File: config.mk
export PLATFORM = ihp-sg13g2
export DESIGN_NAME = fetch_sequencer
export DESIGN_NICKNAME = d
export VERILOG_FILES = /design/src/rtl/fetch_sequencer.sv
export SDC_FILE = /design/constraint.sdc
export NUM_CORES = 1
export LEC_CHECK = 0
export ABC_AREA = 1
export BUFFER_PORTS_ARGS = -buffer_cell sg13g2_buf_4
export CAP_MARGIN = 20
export CORE_MARGIN = 20
export CORE_UTILIZATION = 45
export DETAILED_ROUTE_END_ITERATION = 8
export GPL_TIMING_DRIVEN = 0
export MAX_ROUTING_LAYER = Metal4
export PLACE_DENSITY = 0.69
export SYNTH_ARGS = -nofsm -noshare
export SYNTH_HDL_FRONTEND = slang
export SYNTH_SLANG_ARGS = --single-unit
export TNS_END_PERCENT = 1
File: constraint.sdc
create_clock -name clk -period 4.5 [get_ports clk]
set_input_delay 0.225 -clock clk [delete_from_list [all_inputs] [get_ports clk]]
set_output_delay 0.225 -clock clk [all_outputs]
set_load 0.01 [all_outputs]
File: src/rtl/fetch_sequencer.sv
// Fetch-stage PC owner: issues req/ack imem reads, follows redirects,
// honours stalls and drains a stale in-flight fetch after a redirect.
module fetch_sequencer #(
  parameter logic [63:0] RESET_PC = 64'h0,
  parameter int unsigned CNT_W    = 32
) (
  input  logic             clk,
  input  logic             rst,
  input  logic             stall,
  input  logic             br_taken,
  input  logic [63:0]      br_target,
  input  logic             imem_ack,
  output logic             imem_req,
  output logic [63:0]      imem_addr,
  output logic             inst_valid,
  output logic             flush_ifid,
  output logic [63:0]      currPC,
  output logic [63:0]      pc_plus4,
  output logic [1:0]       fsm_state,
  output logic [CNT_W-1:0] wait_cnt
);

  typedef enum logic [1:0] {
    IDLE  = 2'd0,
    FETCH = 2'd1,
    WAIT  = 2'd2,
    DRAIN = 2'd3
  } state_e;

  state_e           state_q, state_d;
  logic [63:0]      pc_q, pc_d;
  logic [63:0]      pend_q, pend_d;
  logic [CNT_W-1:0] wcnt_q, wcnt_d;
  logic [63:0]      tgt;

  assign tgt = {br_target[63:2], 2'b00};

  always_comb begin
    state_d    = state_q;
    pc_d       = pc_q;
    pend_d     = pend_q;
    inst_valid = 1'b0;
    flush_ifid = 1'b0;
    unique case (state_q)
      IDLE: state_d = FETCH;
      FETCH, WAIT: begin
        if (br_taken) begin
          flush_ifid = 1'b1;
          pc_d       = tgt;
          // An unacked request from WAIT is still live in imem
          if (state_q == WAIT && !imem_ack) begin
            pend_d  = pc_q;
            state_d = DRAIN;
          end else begin
            state_d = FETCH;
          end
        end else if (stall) begin
          state_d = FETCH;
        end else if (imem_ack) begin
          inst_valid = 1'b1;
          pc_d       = pc_q + 64'd4;
          state_d    = FETCH;
        end else begin
          state_d = WAIT;
        end
      end
      DRAIN: begin
        if (br_taken) begin
          flush_ifid = 1'b1;
          pc_d       = tgt;
        end
        if (imem_ack) state_d = FETCH;
      end
      default: state_d = IDLE;
    endcase
  end

  always_comb begin
    wcnt_d = wcnt_q;
    if (state_q == WAIT && !(&wcnt_q))
      wcnt_d = wcnt_q + 1'b1;
  end

  always_ff @(posedge clk) begin
    if (!rst) begin
      state_q <= IDLE;
      pc_q    <= RESET_PC;
      pend_q  <= 64'h0;
      wcnt_q  <= '0;
    end else begin
      state_q <= state_d;
      pc_q    <= pc_d;
      pend_q  <= pend_d;
      wcnt_q  <= wcnt_d;
    end
  end

  assign imem_req  = (state_q != IDLE);
  assign imem_addr = (state_q == DRAIN) ? pend_q : pc_q;
  assign currPC    = pc_q;
  assign pc_plus4  = pc_q + 64'd4;
  assign fsm_state = state_q;
  assign wait_cnt  = wcnt_q;

endmodule

==> flow_metrics.tcl, run 1 <==
set metrics [dict create \
    outcome "finished with violations" \
    violations "max-fanout violations" \
    grt_pass1_wl_um 77800 \
    cp_slowest_cell "nand4_1" \
    syn_area_per_cell_um2 13.4 \
    multi_input_area_mm2 0.00741 \
    n_tap_cell 0 \
    grt_setup_unrepaired "no" \
    ios 298 \
    drt-wirelength-per-cell_um 28.5 \
    regArea_mm2 0.00774 \
    via_count 10100 \
    syn-instance-count 1273 \
    num_rows 50 \
    crit_family "simple AND/OR/NAND/NOR gates" \
    clk_latency_ns 0.37 \
    ys_seq_elements 158 \
    grt_start_max_net_pins 17 \
    cts_num_sinks 158 \
    ys.flop_type "dfrbpq_1" \
    cts_resized 0 \
    leakage_uw 0.922 \
    vias_per_cell 5.45 \
    worst-r2r-setup-slack_ns 1.18 \
    ant_nets 0 \
    dpl_worst_slack_ns 1.19 \
    post-cts-setup-buffers 0 \
    drtIter0Drc 540 \
    grt_overflow_total 0 \
    place_hpwl_um 43100 \
    path_buf_inv 4 \
    final_max_slew_viol_count 0 \
    cts.reportedPaths.clkPinSlew_ns 0.03 \
    core-area_mm2 0.0367 \
    gp_congestion 0.729 \
    yosysWarningCount 1 \
    die_area_mm2 0.0551 \
    grt_use_total 0.174 \
    ir_worst_vdd_mv 4.57 \
    max_stage_delay_ns 0.39 \
    fin_ws_ns 0.725 \
    dp_cells 1795 \
    antenna_cells 0 \
    power_density_mw_per_mm2 164 \
    power_uw 4020 \
    grt_pass1_vias 10500 \
    final_nets 1915 \
    routed_wl_um 52600 \
    synth_top_area_share 0.454 \
    htree_levels 5 \
    drt-pass1-iter-count 5 \
    cp-start-kind "flip-flop" \
    hold_path_class "in -> reg" \
    fin_util 0.665 \
    period_share 0.839 \
    crit_required_ns 4.28 \
    ctsRootBufferMaster "buf_8" \
    synth_area_leader_cell "dfrbpq_1" \
    fin_skew_ns 0.00539 \
    syn_to_final_growth_pct 43.4 \
    nFillCells 1976 \
    relSlewSlack 0.805 \
    drc_errors 0 \
    die_y_um 235 \
    hold_viol 0 \
    critPathKind "reg -> out" \
    setup_viol 0 \
    yosysSeqAreaShare 0.454 \
    cts_buffers 49 \
    min_period_ns 3.77 \
    final_layout_size_suffix_gt1_frac 0.198 \
    drv_fanout 1 \
    cts_hold_buf 0 \
    clock_path_buffers 3 \
    arrival_ns 3.55 \
    synth.area.top_cells "dfrbpq_1, a21oi_1, o21ai_1" \
    path_max_fanout 6 \
    antenna_found_initial 0 \
    fmax_ghz 0.265 \
    endpoint_kind "output pin" \
    worst_pin_slew_ns 0.489 \
    cpMostUsedCell "nor3_2" \
    ys_types 28 \
    crit_chain "buf_16 > nand2_2 > nor3_2 > nand4_1 > buf_4 > nor3_2 > nand4_1 > nor3_2 > nand4_1 > nor3_2 > nand4_1 > buf_4 > nor3_2 > nand3_1 > nand2_1 > buf_4" \
    netlist_area_mm2 0.0170 \
    drv_cap 0 \
    cts_tree "built" \
    setup_tns_ns 0 \
    fp.dieW_um 235 \
    layoutNonFillerInstCount 1846 \
    start_util 0.464 \
    io_buffer_count 288 \
]
## worst register-to-register path, stage by stage (launching register included)
cell      delay (ns)
dfrbpq_1        0.22
buf_16          0.10
nand2_2         0.07
nor3_2          0.17
nand4_1         0.14
buf_4           0.12
nor3_2          0.20
nand4_1         0.39
nor3_2          0.27
nand4_1         0.38
nor3_2          0.27
nand4_1         0.16
buf_4           0.13
nor3_2          0.19
xnor2_1         0.15
o21ai_1         0.14
a21oi_1         0.08
## layout make-up
| class | count | share of cell area |
|---|---|---|
| Clock inverter | 2 | 0.000445 |
| Clock buffer | 49 | 0.0615 |
| Tie cell | 164 | 0.0487 |
| Sequential cell | 158 | 0.317 |
| Inverter | 173 | 0.0385 |
| Buffer | 118 | 0.0385 |
| Multi-Input combinational cell | 822 | 0.303 |
| Timing Repair Buffer | 360 | 0.192 |
## layer usage
| metal | vias to the layer above | track usage | wire [um] |
|---|---|---|---|
| Metal3 | 216 | 0.213 | 25100 |
| Metal1 | 5222 | - | - |
| Metal2 | 4629 | 0.296 | 26000 |
| Metal5 | - | - | 0 |
| Metal4 | 0 | 0.00231 | 1600 |
## flip-flops by register name, summed over array words and instances, names as in the netlist
register and cells:
currPC 62, fsm_state 2, pend_q 62, wait_cnt 32
## synthesized netlist by cell type, types with 2 or more instances
library cell,count
buf_4,3
buf_2,13
nor3_1,40
nand4_1,16
nand2_2,3
nor3_2,6
buf_1,101
o21ai_1,183
inv_1,173
a21oi_2,2
dfrbpq_1,158
nand3_1,26
xor2_1,10
nor4_1,5
xnor2_1,40
and3_1,2
nand2_1,178
nand2b_1,5
nor2_1,74
a221oi_1,5
nand3b_1,2
nor2b_1,30
a21oi_1,193
## layout by cell type (no fill, tap or decap), types with 6 or more instances in the layout
master / netlist / layout
nor3_2: 6 / 6
tielo: 1 / 6
buf_8: 0 / 33
nand4_1: 16 / 16
nand2_1: 178 / 178
nor3_1: 40 / 40
tiehi: 1 / 158
inv_1: 173 / 175
xor2_1: 10 / 10
dfrbpq_1: 158 / 158
nor2b_1: 30 / 30
xnor2_1: 40 / 40
buf_1: 101 / 173
a21oi_1: 193 / 193
o21ai_1: 183 / 183
buf_16: 1 / 17
buf_4: 3 / 291
nand3_1: 26 / 26
buf_2: 13 / 13
nor2_1: 74 / 74
## metrics by stage
step / instance area [um^2] / hold slack (ns)
after floorplan: 18200 / 0.271
after global routing: 24400 / 0.0603
final: 24400 / 0.0726
after global placement: 22400 / 0.281
after CTS: 24400 / 0.0553
after detailed placement: 22900 / 0.286
## report_power, final
group	total (uW)	internal [uW]	switching, uW
sequential	1980	1960	28.1
clock	1560	1060	502
combinational	474	211	263
total	4020	3220	793
## logic make-up after synthesis
group / share of synthesized area
and+or+nand+nor: 0.186
AOI/OAI and AO/OA: 0.206
buffers and inverters: 0.110
DFF: 0.454
xor gates and xnor gates: 0.0426
other: 0.000851
## worst paths after layout
path / from / endpoint / cells after the start
setup / recovery: currPC[2] / pc_plus4[61] / 16
hold / removal: br_target[12] / currPC[12] / 3
setup reg to reg: currPC[2] / currPC[59] / 16
hold reg to reg: pend_q[51] / pend_q[51] / 2
Note: power is estimated with default switching activity, not from simulation.
==> inputs of run 2 (changes only) <==
==> constraint.sdc (replaced) <==
create_clock -name clk -period 3.8 [get_ports clk]
set_input_delay 0.19 -clock clk [delete_from_list [all_inputs] [get_ports clk]]
set_output_delay 0.19 -clock clk [all_outputs]
set_load 0.01 [all_outputs]
==> run 2 against run 1 <==
  * The flow still finishes with violations (max-fanout violations)
  * Clock skew rose by 0.00072 ns
  * Global-route usage is the same
  * Largest power group unchanged
  * Total power rose by 18%
  * Critical path type unchanged
  * Sequential power increased by 19%
  * Largest cell class unchanged
  * Sequential share of layout area about the same
  * Via count increased by 0.12%
==> flow_metrics.tcl, run 2 (same netlist as run 1, synthesis figures left out) <==
set metrics [dict create \
    outcome "finished with violations" \
    violations "max-fanout violations" \
    routed_wl_um 52600 \
    n_tap_cell 0 \
    power_frac_comb 0.118 \
    ios 298 \
    fin_skew_ns 0.00611 \
    final_nets 1917 \
    worst-r2r-setup-slack_ns 0.71 \
    crit_chain "buf_16 > nand2_2 > nor3_2 > nand4_1 > buf_4 > nor3_2 > nand4_1 > buf_2 > nor3_2 > nand4_1 > nor3_2 > nand4_1 > buf_4 > nor3_2 > nand3_1 > nand2_1 > buf_4" \
    cpMostUsedCell "nor3_2" \
    metal2Wirelength_um 26100 \
    setup_viol 0 \
    leakage_uw 0.921 \
    critPathKind "reg -> out" \
    arrival_ns 3.33 \
    cts.reportedPaths.clkPinSlew_ns 0.03 \
    ir_worst_vdd_mv 5.42 \
    setup_tns_ns 0 \
    antenna_found_initial 0 \
    fin_area_mm2 0.0245 \
    hold_path_class "in -> reg" \
    cp-start-kind "flip-flop" \
    num_rows 50 \
    crit_required_ns 3.61 \
    fp.dieW_um 235 \
    endpoint_kind "output pin" \
    final_max_slew_viol_count 0 \
    cts_num_sinks 158 \
    power_density_mw_per_mm2 194 \
    vias_per_cell 5.45 \
    io_buffer_count 288 \
    final_layout_size_suffix_gt1_frac 0.198 \
    grt_pass1_vias 10500 \
    seqPwrFrac 0.494 \
    fmax_ghz 0.284 \
    r2r-end "currPC[59]" \
    start_util 0.464 \
    grt_overflow_total 0 \
    die_area_mm2 0.0551 \
    layout_commonest_cell "buf_4" \
    wl_metal3_um 25100 \
    reg2reg_from "currPC[2]" \
    cts_buffers 49 \
    drt-pass1-iter-count 5 \
    drc_errors 0 \
    core-area_mm2 0.0367 \
    drtIter0Drc 540 \
    cts_resized 0 \
    intPower_uw 3820 \
    dpl_cell_area_mm2 0.0229 \
    whs_endpoint "currPC[12]" \
    path_max_fanout 6 \
    syn_to_final_growth_pct 43.5 \
    min_path_cells 3 \
    clk_latency_ns 0.37 \
    p_sw_uw 938 \
    hold_viol 0 \
    via_count 10100 \
    gp_congestion 0.729 \
    die_y_um 235 \
    min_period_ns 3.52 \
    drv_fanout 1 \
    drv_cap 0 \
    post-cts-setup-buffers 0 \
    cts_hold_buf 0 \
    drt-wirelength-per-cell_um 28.5 \
    nFillCells 1975 \
    htree_levels 5 \
    swShare 0.197 \
    period_share 0.927 \
    grt_use_total 0.174 \
    ctsRootBufferMaster "buf_8" \
    final_cell_mix "buf_4, a21oi_1, o21ai_1, nand2_1, inv_1" \
    place_hpwl_um 43100 \
    ant_nets 0 \
    antenna_cells 0 \
    clock_path_buffers 3 \
    cts_tree "built" \
    wl_metal4_um 1400 \
    grt_setup_unrepaired "no" \
    max_stage_delay_ns 0.36 \
    r2r_cells 17 \
    p_clk_frac 0.388 \
    cp_slowest_cell "nand4_1" \
    grt_start_max_net_pins 17 \
    hold_start "br_target[12]" \
    grt_pass1_wl_um 77800 \
    worst_pin_slew_ns 0.438 \
    relSlewSlack 0.825 \
]
## run 2: cell count changes in the layout (fill, tap and decap cells not counted), sizes merged
cell	before	now
buf	527	529
## run 2: power groups by stage
stage	logic (uW)	registers, uW	clock network [uW]
finish	562	2350	1840
global route	613	2350	1930
global placement	534	2370	0
CTS	561	2350	1850
floorplan	235	2370	0
detailed placement	558	2370	0
## run 2: metrics by stage
stage / utilization / std cells / worst slack (ns) / hold slack, ns / power [uW]
floorplan: - / 1435 / 1.41 / 0.271 / 2600
global placement: 0.610 / 1723 / 0.612 / 0.281 / 2900
detailed placement: 0.624 / 1795 / 0.527 / 0.286 / 2930
CTS: 0.665 / 1846 / 0.119 / 0.0203 / 4760
global route: 0.666 / 1848 / 0.0206 / 0.0253 / 4900
finish: 0.666 / 1848 / 0.278 / 0.0377 / 4750
## run 2: area by class of cell
| type | count | area [um^2] | area share |
|---|---|---|---|
| sequential | 158 | 7740 | 0.316 |
| timing repair buffer | 362 | 4720 | 0.193 |
| tie | 164 | 1190 | 0.0487 |
| multi-input combinational | 822 | 7410 | 0.303 |
| clock buffer | 49 | 1500 | 0.0615 |
| clock inverter | 2 | 10.9 | 0.000445 |
| buffer | 118 | 940 | 0.0384 |
| inverter | 173 | 942 | 0.0385 |
## run 2: per-layer routing
layer | vias up | share of wire | GRT usage
Metal2 | 4655 | 0.50 | 0.296
Metal3 | 199 | 0.48 | 0.213
Metal5 | - | 0 | -
Metal4 | 0 | 0.027 | 0.00231
Metal1 | 5225 | - | -
## run 2: worst max-delay path, delay by kind of cell (launching register included)
family / cells / cell delay [ns]
AND/OR/NAND/NOR: 12 / 2.12
buffers and inverters: 5 / 0.59
flip-flops: 1 / 0.22
## run 2: worst max path at each step
stage / from / to / cells past startpoint
finish: currPC[2] / pc_plus4[61] / 17
global route: currPC[2] / pc_plus4[61] / 17
CTS: currPC[2] / pc_plus4[61] / 16
detailed placement: currPC[2] / pc_plus4[61] / 16
global placement: currPC[2] / pc_plus4[59] / 15
floorplan: currPC[2] / currPC[57] / 17
==> inputs of run 3 (changes only) <==
--- a/config.mk
+++ b/config.mk
@@ -8,6 +8,7 @@
 export ABC_AREA = 1
 export BUFFER_PORTS_ARGS = -buffer_cell sg13g2_buf_4
 export CAP_MARGIN = 20
+export CORE_ASPECT_RATIO = 1.1
 export CORE_MARGIN = 20
 export CORE_UTILIZATION = 45
 export DETAILED_ROUTE_END_ITERATION = 8
==> constraint.sdc (replaced) <==
create_clock -name clk -period 3.8 [get_ports clk]
set_input_delay 0.57 -clock clk [delete_from_list [all_inputs] [get_ports clk]]
set_output_delay 0.57 -clock clk [all_outputs]
set_load 0.01 [all_outputs]
==> run 3 against run 2 <==
  * The flow still finishes with violations (max-fanout violations)
  * Total power down 0.21%
  * Cell area up 0.68%
  * Flip-flop and latch count unchanged
  * Maximum frequency up 0.50%
  * Worst hold slack better by 0.25 ns
  * Routed wire length down 0.72%
  * Register-to-register slack better by 0.22 ns
  * Core utilization down 0.23 points
  * Non-clock buffer count up 13
  * Sequential power about the same
  * Clock power about the same
  * Critical path type unchanged
  * Largest power group unchanged
==> flow_metrics.tcl, run 3 (same netlist as run 1, synthesis figures left out) <==
set metrics [dict create \
    clock_path_buffers 3 \
    num_rows 53 \
    fp.dieW_um 226 \
    setup_tns_ns 0 \
    arrival_ns 2.93 \
    syn_to_final_growth_pct 44.4 \
    cp-start-kind "flip-flop" \
    worst-r2r-setup-slack_ns 0.93 \
    p_sw_uw 928 \
    core-area_mm2 0.0371 \
    cp_slowest_cell "nor4_2" \
    cts_tree "built" \
    cts.reportedPaths.clkPinSlew_ns 0.03 \
    min_period_ns 3.50 \
    outcome "finished with violations" \
    grt_overflow_total 0 \
    antenna_found_initial 0 \
    start_util 0.459 \
    fin_skew_ns 0.00752 \
    hold_viol 0 \
    max_stage_delay_ns 0.25 \
    n_tap_cell 0 \
    relSlewSlack 0.862 \
    crit_chain "buf_16 > nand2_2 > nor3_2 > nand4_1 > buf_4 > nor3_2 > buf_8 > nand3_1 > nor4_2 > nand2_1 > nor3_2 > nand3b_1 > nor2_1 > nand4_1 > xnor2_1 > buf_4" \
    cp.depth 16 \
    final_max_slew_viol_count 0 \
    final_layout_size_suffix_gt1_frac 0.200 \
    crit_path_end "pc_plus4[58]" \
    drc_errors 0 \
    cpMostUsedCell "nor3_2" \
    endpoint_kind "output pin" \
    clk_latency_ns 0.37 \
    final_nets 1930 \
    critPathKind "reg -> out" \
    cts_num_sinks 158 \
    swShare 0.195 \
    drt-pass1-iter-count 4 \
    setup_viol 0 \
    die_y_um 244 \
    r2r-end "wait_cnt[7]" \
    drtIter0Drc 554 \
    gp_congestion 0.719 \
    wl_metal3_um 23000 \
    crit_start "currPC[2]" \
    grt_pass1_wl_um 77400 \
    final_cell_mix "buf_4, a21oi_1, buf_1, o21ai_1, nand2_1" \
    layoutNonFillerInstCount 1861 \
    violations "max-fanout violations" \
    ant_nets 0 \
    hold_path_class "reg -> reg" \
    grt_use_total 0.175 \
    grt_start_max_net_pins 17 \
    drv_cap 0 \
    drt-wirelength-per-cell_um 28.1 \
    vias_per_cell 5.50 \
    fmax_ghz 0.285 \
    ios 298 \
    power_frac_comb 0.117 \
    dp_cells 1795 \
    min_path_cells 2 \
    io_buffer_count 288 \
    metal2Wirelength_um 27200 \
    r2r_cells 20 \
    leakage_uw 0.945 \
    via_count 10200 \
    reg2reg_from "wait_cnt[0]" \
    path_buf_inv 4 \
    cts_hold_buf 0 \
    drv_fanout 1 \
    routed_wl_um 52200 \
    p_clk_frac 0.387 \
    fin_ws_ns 0.296 \
    intPower_uw 3820 \
    place_hpwl_um 42900 \
    crit_family "simple AND/OR/NAND/NOR gates" \
    worst_pin_slew_ns 0.345 \
    antenna_cells 0 \
    dpl_worst_slack_ns 0.283 \
    grt_setup_unrepaired "no" \
    power_density_mw_per_mm2 193 \
    htree_levels 5 \
    path_max_fanout 6 \
    ir_worst_vdd_mv 5.32 \
    fin_util 0.663 \
    wl_metal4_um 2030 \
    seqPwrFrac 0.495 \
    nFillCells 1972 \
    die_area_mm2 0.0551 \
    period_share 0.922 \
    layout_commonest_cell "buf_4" \
    crit_required_ns 3.23 \
    ctsRootBufferMaster "buf_8" \
    grt_pass1_vias 10300 \
    cts_buffers 49 \
]
[run 3: changes by cell type in the layout (fill, tap and decap cells not counted)]
cell,previous run,this run
buf_1,174,184
dfrbpq_1,158,157
dfrbpq_2,0,1
nor4_1,5,3
nor3_2,6,7
buf_8,33,35
nor3_1,40,39
nor4_2,0,2
buf_4,291,292
[run 3: final cells by class]
type	count	area (um^2)	share of cell area
sequential	158	7740	0.314
multi-input combinational	822	7440	0.302
timing repair buffer	375	4850	0.197
clock buffer	49	1500	0.0611
tie	164	1190	0.0483
inverter	173	942	0.0382
buffer	118	940	0.0382
clock inverter	2	10.9	0.000442
[run 3: worst min-delay path by stage]
stage / start / to
after floorplan: pend_q[13] / pend_q[13]
after global placement: pend_q[7] / pend_q[7]
after detailed placement: pend_q[28] / pend_q[28]
after CTS: pend_q[28] / pend_q[28]
after global routing: pend_q[22] / pend_q[22]
final: pend_q[53] / pend_q[53]
[run 3: routing by layer]
| metal | up-vias | global-route usage | part of all wire |
|---|---|---|---|
| Metal1 | 5261 | - | - |
| Metal2 | 4703 | 0.319 | 0.52 |
| Metal3 | 278 | 0.193 | 0.44 |
| Metal4 | 0 | 0.00616 | 0.039 |
| Metal5 | - | - | 0 |
[run 3: worst reg2reg max path: stages (launching register included)]
cell and delay (ns):
dfrbpq_1 0.22, nand2_1 0.09, nor2b_1 0.09, nand2_1 0.08, nor2b_1 0.12, nand2_1 0.12
nor3_1 0.15, nand4_1 0.15, nor3_1 0.11, nand3_1 0.12, nor3_1 0.17, nand3_1 0.16
or2_1 0.15, nor2b_1 0.11, nand3_1 0.12, nand2_1 0.05, buf_1 0.18, buf_2 0.15
buf_1 0.19, nor2_1 0.08, nor3_1 0.11
[run 3: timing repair]
item | 4_1_cts | 5_1_grt
endpoints found under the setup margin | 7 | 18
setup buffers | 2 | 13
resized for setup | 1 | 3
pin swaps | 1 | 8
[run 3: stage by stage]
stage	instance area [um^2]	hold slack (ns)	total power (uW)
global placement	22400	0.281	2900
CTS	24500	0.294	4760
finish	24600	0.291	4740
floorplan	18200	0.271	2600
detailed placement	22900	0.285	2920
global route	24600	0.309	4900
[run 3: power by group through the flow]
stage                     logic [uW]  registers [uW]  clock network (uW)
after floorplan                  235            2370                   0
after global placement           532            2370                   0
after detailed placement         554            2370                   0
after CTS                        556            2350                1850
after global routing             609            2350                1930
final                            557            2350                1840
